<file path="src/rtl/wb_pkg.sv">
// Shared types for the write-back queue feeding the 32x64 register file.
// Optional forwarding is enabled by defining WB_QUEUE_BYPASS_EN.
package wb_pkg;

  typedef struct packed {
    logic [4:0]  rd;
    logic [63:0] data;
  } wb_entry_t;

  localparam logic [4:0] XZR = 5'd31;

endpackage

</file>
<file path="src/rtl/wb_fifo.sv">
// In-order entry storage with wrapping pointers and occupancy count.
// Exposes raw storage only when WB_QUEUE_BYPASS_EN is defined.
module wb_fifo
  import wb_pkg::*;
#(
  parameter int DEPTH = 4,
  localparam int PW = $clog2(DEPTH),
  localparam int CW = PW + 1
) (
  input  logic          clk,
  input  logic          reset,
  input  logic          push,
  input  logic          pop,
  input  wb_entry_t     din,
  output wb_entry_t     head,
  output logic [CW-1:0] count,
  output logic          full,
  output logic          empty
`ifdef WB_QUEUE_BYPASS_EN
  ,
  output wb_entry_t     mem_o [DEPTH],
  output logic [PW-1:0] rd_ptr_o
`endif
);

  wb_entry_t     mem_q [DEPTH];
  logic [PW-1:0] wr_ptr_q;
  logic [PW-1:0] rd_ptr_q;
  logic [CW-1:0] cnt_q;
  logic [CW-1:0] cnt_d;

  always_comb begin
    cnt_d = cnt_q;
    if (push && !pop) cnt_d = cnt_q + CW'(1);
    if (pop && !push) cnt_d = cnt_q - CW'(1);
  end

  always_ff @(posedge clk or negedge reset) begin
    if (!reset) begin
      for (int i = 0; i < DEPTH; i++) mem_q[i] <= '0;
      wr_ptr_q <= '0;
      rd_ptr_q <= '0;
      cnt_q    <= '0;
    end else begin
      if (push) begin
        mem_q[wr_ptr_q] <= din;
        wr_ptr_q        <= wr_ptr_q + PW'(1);
      end
      if (pop) rd_ptr_q <= rd_ptr_q + PW'(1);
      cnt_q <= cnt_d;
    end
  end

  assign head  = mem_q[rd_ptr_q];
  assign count = cnt_q;
  assign full  = (cnt_q == CW'(DEPTH));
  assign empty = (cnt_q == '0);

`ifdef WB_QUEUE_BYPASS_EN
  assign mem_o    = mem_q;
  assign rd_ptr_o = rd_ptr_q;
`endif

endmodule

</file>
<file path="src/rtl/wb_write_queue.sv">
// Write-back queue: XZR filter, drain gating and optional forwarding.
// Forwarding search is built only with WB_QUEUE_BYPASS_EN defined.
module wb_write_queue
  import wb_pkg::*;
#(
  parameter int DEPTH = 4,
  parameter int DW    = 64,
  localparam int PW = $clog2(DEPTH),
  localparam int CW = PW + 1
) (
  input  logic          clk,
  input  logic          reset,
  input  logic          in_valid,
  output logic          in_ready,
  input  logic [4:0]    in_reg,
  input  logic [DW-1:0] in_data,
  input  logic          hold,
  output logic          RegWrite,
  output logic [4:0]    WriteRegister,
  output logic [DW-1:0] WriteData,
  output logic [CW-1:0] count,
  input  logic [4:0]    ReadRegister1,
  input  logic [4:0]    ReadRegister2,
  output logic          fwd_hit1,
  output logic [DW-1:0] fwd_data1,
  output logic          fwd_hit2,
  output logic [DW-1:0] fwd_data2
);

  wb_entry_t     din;
  wb_entry_t     head;
  logic [CW-1:0] cnt;
  logic          full;
  logic          empty;
  logic          push;

  // X31 writes are consumed here and never occupy a slot
  assign in_ready = ~full;
  assign push     = in_valid & in_ready & (in_reg != XZR);
  assign din.rd   = in_reg;
  assign din.data = in_data;

  assign RegWrite      = ~empty & ~hold;
  assign WriteRegister = RegWrite ? head.rd : '0;
  assign WriteData     = RegWrite ? head.data : '0;
  assign count         = cnt;

`ifdef WB_QUEUE_BYPASS_EN
  wb_entry_t     mem [DEPTH];
  logic [PW-1:0] rd_ptr;
  logic [PW-1:0] idx;

  wb_fifo #(.DEPTH(DEPTH)) u_fifo (
    .clk      (clk),
    .reset    (reset),
    .push     (push),
    .pop      (RegWrite),
    .din      (din),
    .head     (head),
    .count    (cnt),
    .full     (full),
    .empty    (empty),
    .mem_o    (mem),
    .rd_ptr_o (rd_ptr)
  );

  // oldest to youngest, so the last match is the youngest
  always_comb begin
    fwd_hit1  = 1'b0;
    fwd_data1 = '0;
    fwd_hit2  = 1'b0;
    fwd_data2 = '0;
    idx       = '0;
    for (int i = 0; i < DEPTH; i++) begin
      idx = rd_ptr + PW'(i);
      if (CW'(i) < cnt) begin
        if (mem[idx].rd == ReadRegister1 &&
            ReadRegister1 != XZR) begin
          fwd_hit1  = 1'b1;
          fwd_data1 = mem[idx].data;
        end
        if (mem[idx].rd == ReadRegister2 &&
            ReadRegister2 != XZR) begin
          fwd_hit2  = 1'b1;
          fwd_data2 = mem[idx].data;
        end
      end
    end
  end
`else
  logic unused_rd;

  wb_fifo #(.DEPTH(DEPTH)) u_fifo (
    .clk   (clk),
    .reset (reset),
    .push  (push),
    .pop   (RegWrite),
    .din   (din),
    .head  (head),
    .count (cnt),
    .full  (full),
    .empty (empty)
  );

  assign unused_rd = ^{ReadRegister1, ReadRegister2};
  assign fwd_hit1  = 1'b0;
  assign fwd_data1 = '0;
  assign fwd_hit2  = 1'b0;
  assign fwd_data2 = '0;
`endif

endmodule
</file>
<file path="config.mk">
export PLATFORM = ihp-sg13g2
export DESIGN_NAME = wb_write_queue
export DESIGN_NICKNAME = d
export VERILOG_FILES = /design/src/rtl/wb_pkg.sv /design/src/rtl/wb_fifo.sv /design/src/rtl/wb_write_queue.sv
export SDC_FILE = /design/constraint.sdc
export NUM_CORES = 1
export LEC_CHECK = 0
export ABC_AREA = 1
export BUFFER_PORTS_ARGS = -buffer_cell sg13g2_buf_2
export CAP_MARGIN = 20
export CORE_UTILIZATION = 45
export CTS_CLUSTER_DIAMETER = 80
export DETAILED_ROUTE_END_ITERATION = 10
export MAX_ROUTING_LAYER = Metal4
export PLACE_DENSITY_LB_ADDON = 0.2
export SYNTH_ARGS = -nofsm -noshare
export SYNTH_HDL_FRONTEND = slang
export SYNTH_SLANG_ARGS = --single-unit
</file>
<file path="constraint.sdc">
create_clock -name clk -period 1 [get_ports clk]
set_input_delay 0.2 -clock clk [delete_from_list [all_inputs] [get_ports clk]]
set_output_delay 0.2 -clock clk [all_outputs]
set_load 0.01 [all_outputs]
</file>
==> flow_metrics.py, run 1 <==
metrics = {
    "run_status": {
        "outcome": "finished with violations",
        "failing_checks": "setup timing",
    },
    "floorplan": {
        "floorplan.die.width_um": 276,
        "design.die.area_um2": 75900,
        "taps": 0,
        "core.rowCount": 63,
        "initial_utilization_pct": 45.5,
        "i_o_pins": 287,
        "core-area_um2": 57200,
        "dieHeight_um": 276,
    },
    "routing": {
        "remaining_drc_errors": 0,
        "wl_per_cell_um": 26.5,
        "wl_metal3_um": 24300,
        "avgViaCountPerCell": 5.69,
        "routed_wirelength_um": 55900,
        "detail_route.wirelength.metal2_um": 31000,
        "drt_pre_antenna_iters": 4,
        "routed_antenna_nets": 0,
        "detail_route.iter0.violations": 552,
        "routed-wl-metal4_um": 635,
        "num_vias": 12000,
    },
    "placed_design": {
        "place.detailed.hpwl_um": 41200,
        "portBuffers": 146,
        "place.gp.congestion": 0.691,
    },
    "timing": {
        "post-route-worst-setup-slack_ns": -0.408,
        "hold_violations": 0,
        "share_of_the_clock_period_used_by_the_worst_path_pct": 141,
        "relSlewSlack_pct": 90.2,
        "final.setup_skew_ns": 0.00546,
        "hold-worst-slack_ns": 0.133,
        "grt_setup_unrepaired": "yes",
        "slew_violations": 0,
        "totalNegativeSetupSlack_ns": -91.34,
        "finalCriticalPeriod_ns": 1.41,
        "fanout_violations": 0,
        "max_freq_mhz": 710,
        "worst-slew-pin-transition_ns": 0.245,
        "report.final.setup_viol": 351,
    },
    "synthesis": {
        "synth.ff_latch_count": 283,
        "synth.top_cells.by_area": "dfrbpq_1 53%, o21ai_1 12%, nand2_1 8.0%, buf_8 4.9%, a21oi_1 4.9%",
        "sequential_share_of_the_synthesized_area_pct": 53.3,
        "mappedNetlistArea_um2": 26000,
        "synth.yosys.warnings": 1,
        "synth_top_area_share_pct": 53.3,
        "syn-instance-count": 1681,
        "synth.distinct_cells": 19,
        "synth.avg_cell_area_um2": 15.5,
        "synth.largest_area_cell": "dfrbpq_1",
    },
    "setup_path": {
        "criticalPathCategory": "reg2out",
        "cp-endpoint": "WriteData[36]",
        "worstPathMaxFanout": 8,
        "crit_arrival_ns": 1.21,
        "critical_path.reg2reg.endpoint": "u_fifo.mem_q[210]",
        "cp_data_required_time_ns": 0.80,
        "critical_path.endpoint_type": "output port",
        "crit-reg2reg-launch": "u_fifo.count[0]",
        "ff2ff_setup_slack_ns": -0.33,
        "r2r.worst_path.cells": 12,
        "worst_setup_path_start_kind": "flip-flop",
        "critPathLaunch": "u_fifo.rd_ptr_q[0]",
    },
    "cells_and_area": {
        "mostFrequentLayoutCell": "o21ai_1",
        "layout_common_cells": "346 x o21ai_1, 280 x nand2_1, 279 x dfrbpq_1, 193 x buf_2, 146 x inv_1",
        "antennaDiodeCount": 0,
        "fillCellCount": 2848,
        "layout.nets": 2183,
        "final_layout_size_suffix_gt1_share_pct": 26.8,
        "layout-area-overhead-vs-synth_pct": 35.7,
    },
    "pwr": {
        "cellLeakagePower_nw": 1700,
        "total_power_mw": 54.9,
        "power.density_cell_area_nw_per_um2": 1550,
        "internal_power_mw": 40.3,
        "total_switching_power_mw": 14.5,
        "power_frac_clock_pct": 18.5,
        "combinationalPowerShare_pct": 37.5,
        "ir_worst_vdd_mv": 63.8,
        "power_switching_share_pct": 26.5,
        "seq_power_share_pct": 44.0,
    },
    "cts": {
        "clock_path_buffers": 3,
        "clock_latency_ns": 0.31,
        "hold_buffers_post_cts": 0,
        "ctsRootBufferMaster": "buf_8",
        "cts.sinks": 283,
        "cts_inserted_buffers": 46,
        "ctsHtreeMaxLevel": 3,
        "clk_pin_slew_worst_paths_ns": 0.03,
        "tritoncts": "done",
    },
    "global_routing": {
        "grt_pass1_vias": 12600,
        "grt_pass1_wl_um": 84700,
        "grt_remaining_overflow": 0,
        "antenna_found_initial": 0,
        "grt_start_max_net_pins": 9,
        "gr_usage_total_pct": 12.7,
    },
    "hold_path": {
        "hp-class": "in2reg",
    },
    "job": {
        "drv.max_cap_violation_count": 0,
    },
}
metal layers:
layer / GRT usage [%] / part of all wire (%) / up-vias
Metal1: - / - / 6280
Metal2: 22.7 / 55 / 5594
Metal3: 14.8 / 43 / 125
Metal4: 0.0564 / 1.1 / 0
Metal5: - / 0 / -
sequential cells by signal, indices dropped and copies added (netlist names):
signal	cells
u_fifo.count	3
u_fifo.mem_q	276
u_fifo.rd_ptr_q	2
u_fifo.wr_ptr_q	2
how the worst min path moves through the flow:
stage                  startpoint                  to  slack (ns)  cells past startpoint
6_report              in_data[44]   u_fifo.mem_q[113]        0.13                      3
3_3_place_gp    u_fifo.mem_q[146]   u_fifo.mem_q[146]        0.27                      2
5_1_grt               in_data[29]    u_fifo.mem_q[29]        0.11                      3
4_1_cts               in_data[25]    u_fifo.mem_q[25]        0.11                      3
3_5_place_dp    u_fifo.mem_q[193]   u_fifo.mem_q[193]        0.28                      2
2_1_floorplan  u_fifo.rd_ptr_q[1]  u_fifo.rd_ptr_q[1]        0.26                      1
kinds of logic (layout without fill, tap and decap cells):
kind of cell / after synthesis / after routing / share of synthesized area, %
flip-flops: 283 / 283 / 53.3
XOR/XNOR: 5 / 5 / 0.279
AND/OR/NAND/NOR: 511 / 511 / 15.8
other: 1 / 130 / 0.0279
AO/OA/AOI/OAI: 487 / 487 / 17.0
buffers and inverters: 394 / 691 / 13.6
critical path: stages (launching register included):
cell      delay [ns]
dfrbpq_2        0.21
inv_4           0.05
buf_16          0.09
buf_16          0.08
buf_16          0.08
buf_16          0.07
nand2b_1        0.04
nand3_1         0.10
a21oi_2         0.09
buf_2           0.09
per-stage QoR:
step                      worst slack, ns  cells  utilization, %  area [µm²]
after floorplan                   -0.0481   1810               -       27600
after global placement             -0.517   2014            52.5       30000
after detailed placement           -0.519   2017            52.6       30000
after CTS                          -0.418   2095            59.5       34000
after global routing               -0.505   2107            61.8       35300
final                              -0.408   2107            61.8       35300
power groups by stage:
stage	logic, mW	registers, mW	clock network [mW]
detailed placement	16.2	24.2	0
finish	20.6	24.1	10.2
floorplan	10.5	23.7	0
CTS	18.6	24.1	10.2
global route	22.4	24.5	10.7
global placement	15.8	24.1	0
synth_stat cells:
cell,n
inv_2,1
nor2_2,2
buf_8,54
nor2b_1,3
nor2_1,3
buf_4,4
nand2_1,287
xnor2_1,5
a21oi_1,140
nand3_1,76
o21ai_1,346
inv_1,146
dfrbpq_1,283
nand2b_1,138
buf_2,22
a21oi_2,1
nand2_2,2
buf_1,167
tielo,1
layout make-up:
type	count	area (µm²)	share of cell area [%]
Sequential cell	283	13900	39.3
Multi-Input combinational cell	1003	9130	25.9
Timing Repair Buffer	489	8440	23.9
Clock buffer	51	2100	5.93
Tie cell	130	943	2.67
Inverter	147	815	2.31
Clock inverter	4	23.6	0.0668
repair_timing:
item | 4_1_cts | 5_1_grt
setup buffers | 25 | 16
gates cloned | 0 | 0
endpoints found under the setup margin | 351 | 354
resized for setup | 193 | 133
pin swaps | 70 | 45
No activity file was read; power rests on OpenSTA's default activity.
==> inputs of run 2 (changes only) <==
ABC_AREA = default   (was 1)
PLACE_DENSITY = 0.78   (was default)
PLACE_DENSITY_LB_ADDON = default   (was 0.2)
==> run 2 against run 1 <==
  * The flow still finishes with violations (setup timing)
  * Wire length fell by 17%
  * Critical path depth fell by 4
  * Synthesized cell count fell by 44%
  * Maximum frequency rose by 0.97%
==> flow_metrics.py, run 2 <==
metrics = {
    "cts": {
        "tritoncts": "done",
        "ctsHtreeMaxLevel": 3,
        "cts.sinks": 283,
        "cts_inserted_buffers": 45,
        "clock_latency_ns": 0.30,
        "clock_path_buffers": 3,
        "ctsRootBufferMaster": "buf_8",
        "clk_pin_slew_worst_paths_ns": 0.03,
    },
    "timing": {
        "final.setup_skew_ns": 0.00766,
        "finalCriticalPeriod_ns": 1.39,
        "share_of_the_clock_period_used_by_the_worst_path_pct": 139,
        "max_freq_mhz": 717,
        "report.final.setup_viol": 349,
        "post-route-worst-setup-slack_ns": -0.394,
        "fanout_violations": 0,
        "slew_violations": 0,
        "relSlewSlack_pct": 90.1,
        "hold_violations": 0,
        "grt_setup_unrepaired": "yes",
        "totalNegativeSetupSlack_ns": -109.88,
        "worst-slew-pin-transition_ns": 0.248,
    },
    "setup_path": {
        "crit_arrival_ns": 1.19,
        "critical-path-max-stage-delay_ns": 0.26,
        "worst_setup_path_start_kind": "flip-flop",
        "cp-endpoint": "WriteData[51]",
        "critical_path.endpoint_type": "output port",
        "cp_data_required_time_ns": 0.80,
        "r2r.worst_path.cells": 9,
        "cpMaxStageDelayCell": "mux4_1",
        "criticalPathCategory": "reg2out",
        "critical_path.reg2reg.endpoint": "u_fifo.mem_q[180]",
        "critPathLaunch": "u_fifo.rd_ptr_q[0]",
        "critical_path.cell_chain": "buf_4 -> buf_8 -> mux4_1 -> and2_1 -> buf_2",
        "ff2ff_setup_slack_ns": -0.36,
        "worstPathMaxFanout": 5,
        "crit-reg2reg-launch": "u_fifo.count[0]",
    },
    "routing": {
        "routed-wl-metal4_um": 661,
        "drt_pre_antenna_iters": 4,
        "num_vias": 7895,
        "avgViaCountPerCell": 6.11,
        "remaining_drc_errors": 0,
        "detail_route.wirelength.metal2_um": 25500,
        "routed_wirelength_um": 46500,
        "routed_antenna_nets": 0,
        "detail_route.iter0.violations": 341,
        "wl_per_cell_um": 36.0,
        "highest-signal-layer": "Metal4",
        "wl_metal3_um": 20300,
    },
    "cells_and_area": {
        "fillCellCount": 2406,
        "multi_input_comb_area_um2": 8720,
        "ff_latch_area_um2": 13900,
        "postLayoutCoreUtil_pct": 59.8,
        "mostFrequentLayoutCell": "dfrbpq_1",
        "antennaDiodeCount": 0,
        "layout_common_cells": "279 x dfrbpq_1, 278 x mux2_1, 181 x buf_2, 130 x tielo, 106 x buf_16",
        "largest-register": "u_fifo.mem_q",
        "layout.nets": 1372,
        "flip_flop_count_of_the_largest_register_all_copies_and_words_added": 276,
        "final_layout_size_suffix_gt1_share_pct": 28.4,
        "layout-area-overhead-vs-synth_pct": 31.4,
    },
    "global_routing": {
        "antenna_found_initial": 0,
        "grt_remaining_overflow": 0,
        "grt_pass1_vias": 8993,
        "gr_usage_total_pct": 11.4,
        "grt_start_max_net_pins": 9,
        "grt_pass1_wl_um": 69700,
    },
    "pwr": {
        "ir_worst_vdd_mv": 22.9,
        "cellLeakagePower_nw": 1700,
        "total_switching_power_mw": 11.4,
        "power_switching_share_pct": 21.1,
        "internal_power_mw": 42.4,
        "power_frac_clock_pct": 18.4,
        "seq_power_share_pct": 47.1,
        "combinationalPowerShare_pct": 34.5,
        "power.density_cell_area_nw_per_um2": 1680,
    },
    "synthesis": {
        "synth.most_common_cell": "dfrbpq_1",
        "synth_top_area_share_pct": 56.9,
        "synth.distinct_cells": 24,
        "synth.top_cells.by_area": "dfrbpq_1 57%, mux2_1 21%, mux4_1 11%, buf_1 4.6%, and2_1 2.6%",
        "synth.yosys.warnings": 1,
        "sequential_share_of_the_synthesized_area_pct": 56.9,
        "synth_commonest_cells": "283 x dfrbpq_1, 278 x mux2_1, 155 x buf_1",
        "mappedNetlistArea_um2": 24400,
        "syn-instance-count": 934,
        "synth.largest_area_cell": "dfrbpq_1",
        "synth.ff_latch_count": 283,
        "synth.avg_cell_area_um2": 26.1,
        "ys.flop_type": "dfrbpq_1",
    },
    "floorplan": {
        "dieHeight_um": 268,
        "floorplan.die.width_um": 268,
        "initial_utilization_pct": 45.5,
        "i_o_pins": 287,
        "core-area_um2": 53600,
        "taps": 0,
        "design.die.area_um2": 71600,
        "core.rowCount": 61,
    },
    "placed_design": {
        "portBuffers": 146,
        "place.gp.congestion": 0.716,
        "place.detailed.hpwl_um": 35000,
    },
    "hold_path": {
        "hp-class": "in2reg",
        "min_path_cells": 2,
    },
    "job": {
        "drv.max_cap_violation_count": 0,
    },
    "run_status": {
        "failing_checks": "setup timing",
        "outcome": "finished with violations",
    },
}
run 2: cell count changes after synthesis, sizes merged, moves of 55 or more:
cell / before / now
a21oi: 141 / 5
and2: 0 / 71
mux2: 0 / 278
buf: 247 / 192
inv: 147 / 3
o21ai: 346 / 4
nand3: 76 / 3
nand2b: 138 / 0
mux4: 0 / 69
nand2: 289 / 6
run 2: worst min path at each step:
stage	to	from	slack, ns
2_1_floorplan	u_fifo.wr_ptr_q[1]	u_fifo.wr_ptr_q[1]	0.29
3_3_place_gp	u_fifo.wr_ptr_q[1]	u_fifo.wr_ptr_q[1]	0.30
3_5_place_dp	u_fifo.mem_q[107]	u_fifo.mem_q[107]	0.31
4_1_cts	u_fifo.mem_q[244]	in_data[37]	0.08
5_1_grt	u_fifo.mem_q[246]	in_data[39]	0.08
6_report	u_fifo.mem_q[252]	in_data[45]	0.12
run 2: layout make-up:
type / count / area share [%]
inverter: 3 / 0.0510
tie: 130 / 2.95
clock buffer: 50 / 6.47
timing repair buffer: 371 / 20.0
sequential: 283 / 43.3
multi-input combinational: 455 / 27.2
run 2: repair_timing:
action | in CTS | in global routing
pin swaps | 23 | 4
gates resized for setup | 135 | 28
hold buffers | 0 | 0
setup buffers | 29 | 11
endpoints found under the setup margin | 348 | 351
run 2: kinds of logic (layout without fill, tap and decap cells):
family | after synthesis | count (layout) | share of synthesized area, %
muxes | 347 | 347 | 31.5
DFF | 283 | 283 | 56.9
buffers and inverters | 195 | 424 | 7.33
and+or+nand+nor | 91 | 91 | 3.40
AOI/OAI and AO/OA | 12 | 12 | 0.514
xor gates and xnor gates | 5 | 5 | 0.298
other | 1 | 130 | 0.0298
run 2: metal layers:
metal	vias up	global-route usage [%]
Metal2	3720	20.5
Metal1	4103	-
Metal5	-	-
Metal3	72	13.2
Metal4	0	0.114
run 2: power groups by stage:
stage	Combinational [mW]	Clock (mW)	Sequential, mW
2_1_floorplan	11.3	0	24.5
3_3_place_gp	15.7	0	25.2
3_5_place_dp	15.9	0	25.4
4_1_cts	18.2	9.91	25.3
5_1_grt	19.6	10.3	25.8
6_report	18.6	9.86	25.3
run 2: stage by stage:
step,setup slack (ns),instance area [µm²],hold slack (ns),instances,total power [mW]
global route,-0.471,32000,0.0784,1292,55.7
global placement,-0.422,27600,0.304,1204,40.8
detailed placement,-0.440,27700,0.310,1207,41.3
floorplan,-0.147,25500,0.288,1063,35.9
CTS,-0.420,31700,0.0842,1284,53.4
finish,-0.394,32000,0.117,1292,53.7
run 2: critical path, delay by kind of cell, from the launching register on:
kind	cells	cell delay [ns]
simple gates	1	0.10
buf+inv	3	0.32
flops	1	0.23
mux	1	0.26
==> inputs of run 3 (changes only) <==
ABC_AREA = 1   (was default)
CORE_UTILIZATION = 51   (was 45)
PLACE_DENSITY = 0.86   (was 0.78)
SLEW_MARGIN = 20   (was default)
==> run 3 against run 2 <==
  * The flow still finishes with violations (setup timing)
  * Die area shrank 5.0%
  * Final cell count up 67%
  * Hold slack worse by 0.00095 ns
  * Wire length up 72%
  * Clock-buffer cell count unchanged
  * First-iteration DRC count grew to 4.2 times the previous value
  * Design area increased by 24%
  * Sequential share of layout area decreased by 8.3 points
  * Maximum frequency decreased by 8.3%
==> flow_metrics.py, run 3 (same netlist as run 1, synthesis figures left out) <==
metrics = {
    "hold_path": {
        "hp-class": "in2reg",
    },
    "floorplan": {
        "design.die.area_um2": 68100,
        "core-area_um2": 50300,
        "initial_utilization_pct": 51.7,
        "dieHeight_um": 261,
        "core.rowCount": 59,
        "taps": 0,
        "floorplan.die.width_um": 261,
        "i_o_pins": 287,
    },
    "timing": {
        "report.final.setup_viol": 351,
        "relSlewSlack_pct": 89.2,
        "slew_violations": 0,
        "max_freq_mhz": 657,
        "hold-worst-slack_ns": 0.116,
        "share_of_the_clock_period_used_by_the_worst_path_pct": 152,
        "worst-slew-pin-transition_ns": 0.271,
        "hold_violations": 0,
        "totalNegativeSetupSlack_ns": -127.95,
        "post-route-worst-setup-slack_ns": -0.521,
        "finalCriticalPeriod_ns": 1.52,
        "fanout_violations": 0,
        "grt_setup_unrepaired": "yes",
        "final.setup_skew_ns": 0.0126,
    },
    "setup_path": {
        "critical_path.endpoint_type": "flip-flop",
        "cp_data_required_time_ns": 1.17,
        "r2r.worst_path.cells": 15,
        "worstPathMaxFanout": 7,
        "cp-endpoint": "u_fifo.mem_q[20]",
        "crit_arrival_ns": 1.70,
        "worst_setup_path_start_kind": "flip-flop",
        "crit-reg2reg-launch": "u_fifo.count[0]",
        "critical_path.reg2reg.endpoint": "u_fifo.mem_q[20]",
        "criticalPathCategory": "reg2reg",
        "critPathLaunch": "u_fifo.count[0]",
        "ff2ff_setup_slack_ns": -0.52,
    },
    "cts": {
        "ctsRootBufferMaster": "buf_8",
        "clock_path_buffers": 3,
        "cts.sinks": 283,
        "ctsHtreeMaxLevel": 3,
        "clk_pin_slew_worst_paths_ns": 0.03,
        "hold_buffers_post_cts": 0,
        "clock_latency_ns": 0.31,
        "tritoncts": "done",
        "cts_inserted_buffers": 45,
    },
    "pwr": {
        "cellLeakagePower_nw": 1220,
        "ir_worst_vdd_mv": 36.4,
        "total_power_mw": 63.9,
        "power.density_cell_area_nw_per_um2": 1610,
    },
    "placed_design": {
        "portBuffers": 146,
        "place.detailed.hpwl_um": 42200,
        "placed_area_um2": 29500,
        "place.gp.congestion": 0.682,
        "place_ws_ns": -0.317,
    },
    "routing": {
        "wl_per_cell_um": 37.1,
        "routed-wl-metal4_um": 8490,
        "avgViaCountPerCell": 6.85,
        "remaining_drc_errors": 0,
        "routed_wirelength_um": 80100,
        "detail_route.wirelength.metal2_um": 42600,
        "drt_pre_antenna_iters": 5,
        "detail_route.iter0.violations": 1432,
        "routed_antenna_nets": 0,
        "num_vias": 14800,
        "wl_metal3_um": 29000,
    },
    "cells_and_area": {
        "layout-area-overhead-vs-synth_pct": 52.3,
        "final_layout_size_suffix_gt1_share_pct": 34.0,
        "flip_flop_count_of_the_largest_register_all_copies_and_words_added": 276,
        "layout.nets": 2241,
        "ff_latch_area_um2": 13900,
        "layout_common_cells": "346 x o21ai_1, 278 x dfrbpq_1, 212 x buf_16, 177 x buf_2, 170 x nand2_1",
        "antennaDiodeCount": 0,
        "largest-register": "u_fifo.mem_q",
        "multi_input_comb_area_um2": 9570,
        "final_cell_area_um2": 39600,
        "mostFrequentLayoutCell": "o21ai_1",
        "fillCellCount": 1505,
    },
    "global_routing": {
        "grt_pass1_wl_um": 104000,
        "grt_remaining_overflow": 0,
        "grt_start_max_net_pins": 9,
        "grt_pass1_vias": 13400,
        "gr_usage_total_pct": 17.9,
        "antenna_found_initial": 0,
    },
    "run_status": {
        "failing_checks": "setup timing",
        "outcome": "finished with violations",
    },
    "job": {
        "drv.max_cap_violation_count": 0,
    },
}
run 3: cell count changes in the layout (fill, tap and decap cells not counted), moves of 66 or more:
cell / delta
nand2b_1: +137
and2_1: -66
o21ai_1: +342
a21oi_2: +96
inv_1: +140
mux4_1: -69
buf_16: +106
mux2_1: -278
nand3_1: +73
nand2_2: +118
nand2_1: +165
run 3: critical path, stage by stage (launching register included):
cell      delay [ns]
dfrbpq_2        0.19
nor2_2          0.04
buf_2           0.09
nand2_2         0.04
nand2_2         0.06
nor2_2          0.11
buf_1           0.10
buf_2           0.10
nand3_1         0.09
buf_4           0.13
buf_16          0.10
buf_16          0.08
buf_16          0.08
buf_16          0.07
nand2_2         0.03
o21ai_1         0.07
run 3: worst min-delay path by stage:
stage / start / endpoint / slack, ns / cells past startpoint
5_1_grt: in_data[2] / u_fifo.mem_q[209] / 0.09 / 3
3_3_place_gp: u_fifo.mem_q[162] / u_fifo.mem_q[162] / 0.27 / 2
3_5_place_dp: u_fifo.mem_q[152] / u_fifo.mem_q[152] / 0.28 / 2
4_1_cts: in_data[2] / u_fifo.mem_q[209] / 0.1 / 3
2_1_floorplan: u_fifo.rd_ptr_q[1] / u_fifo.rd_ptr_q[1] / 0.26 / 1
6_report: in_data[2] / u_fifo.mem_q[209] / 0.12 / 3
run 3: where the power goes:
part	switching (mW)	internal (mW)
Combinational	12.8	16.0
Sequential	2.39	22.5
Clock	3.68	6.53
Total	18.8	45.0
run 3: per-layer routing:
metal | up-vias | track usage [%] | part of all wire, %
Metal3 | 1152 | 16.7 | 36
Metal2 | 7245 | 36.2 | 53
Metal4 | 0 | 0.912 | 11
Metal1 | 6417 | - | -
Metal5 | - | - | 0
run 3: through the flow:
stage          utilization (%)  cells
2_1_floorplan                -   1810
3_5_place_dp              58.7   2016
4_1_cts                   74.0   2114
3_3_place_gp              58.6   2013
6_report                  78.8   2162
5_1_grt                   78.8   2162
run 3: area by class of cell:
cell class,count,area share (%)
clock buffer,50,5.17
clock inverter,1,0.0183
inverter,147,2.09
multi-input combinational,1003,24.2
sequential,283,35.0
tie,130,2.38
timing repair buffer,548,31.2
run 3: timing repair:
item / in CTS / in global routing
pin swaps: 93 / 91
setup endpoints to repair: 348 / 352
setup buffers: 53 / 64
gates resized for setup: 503 / 247
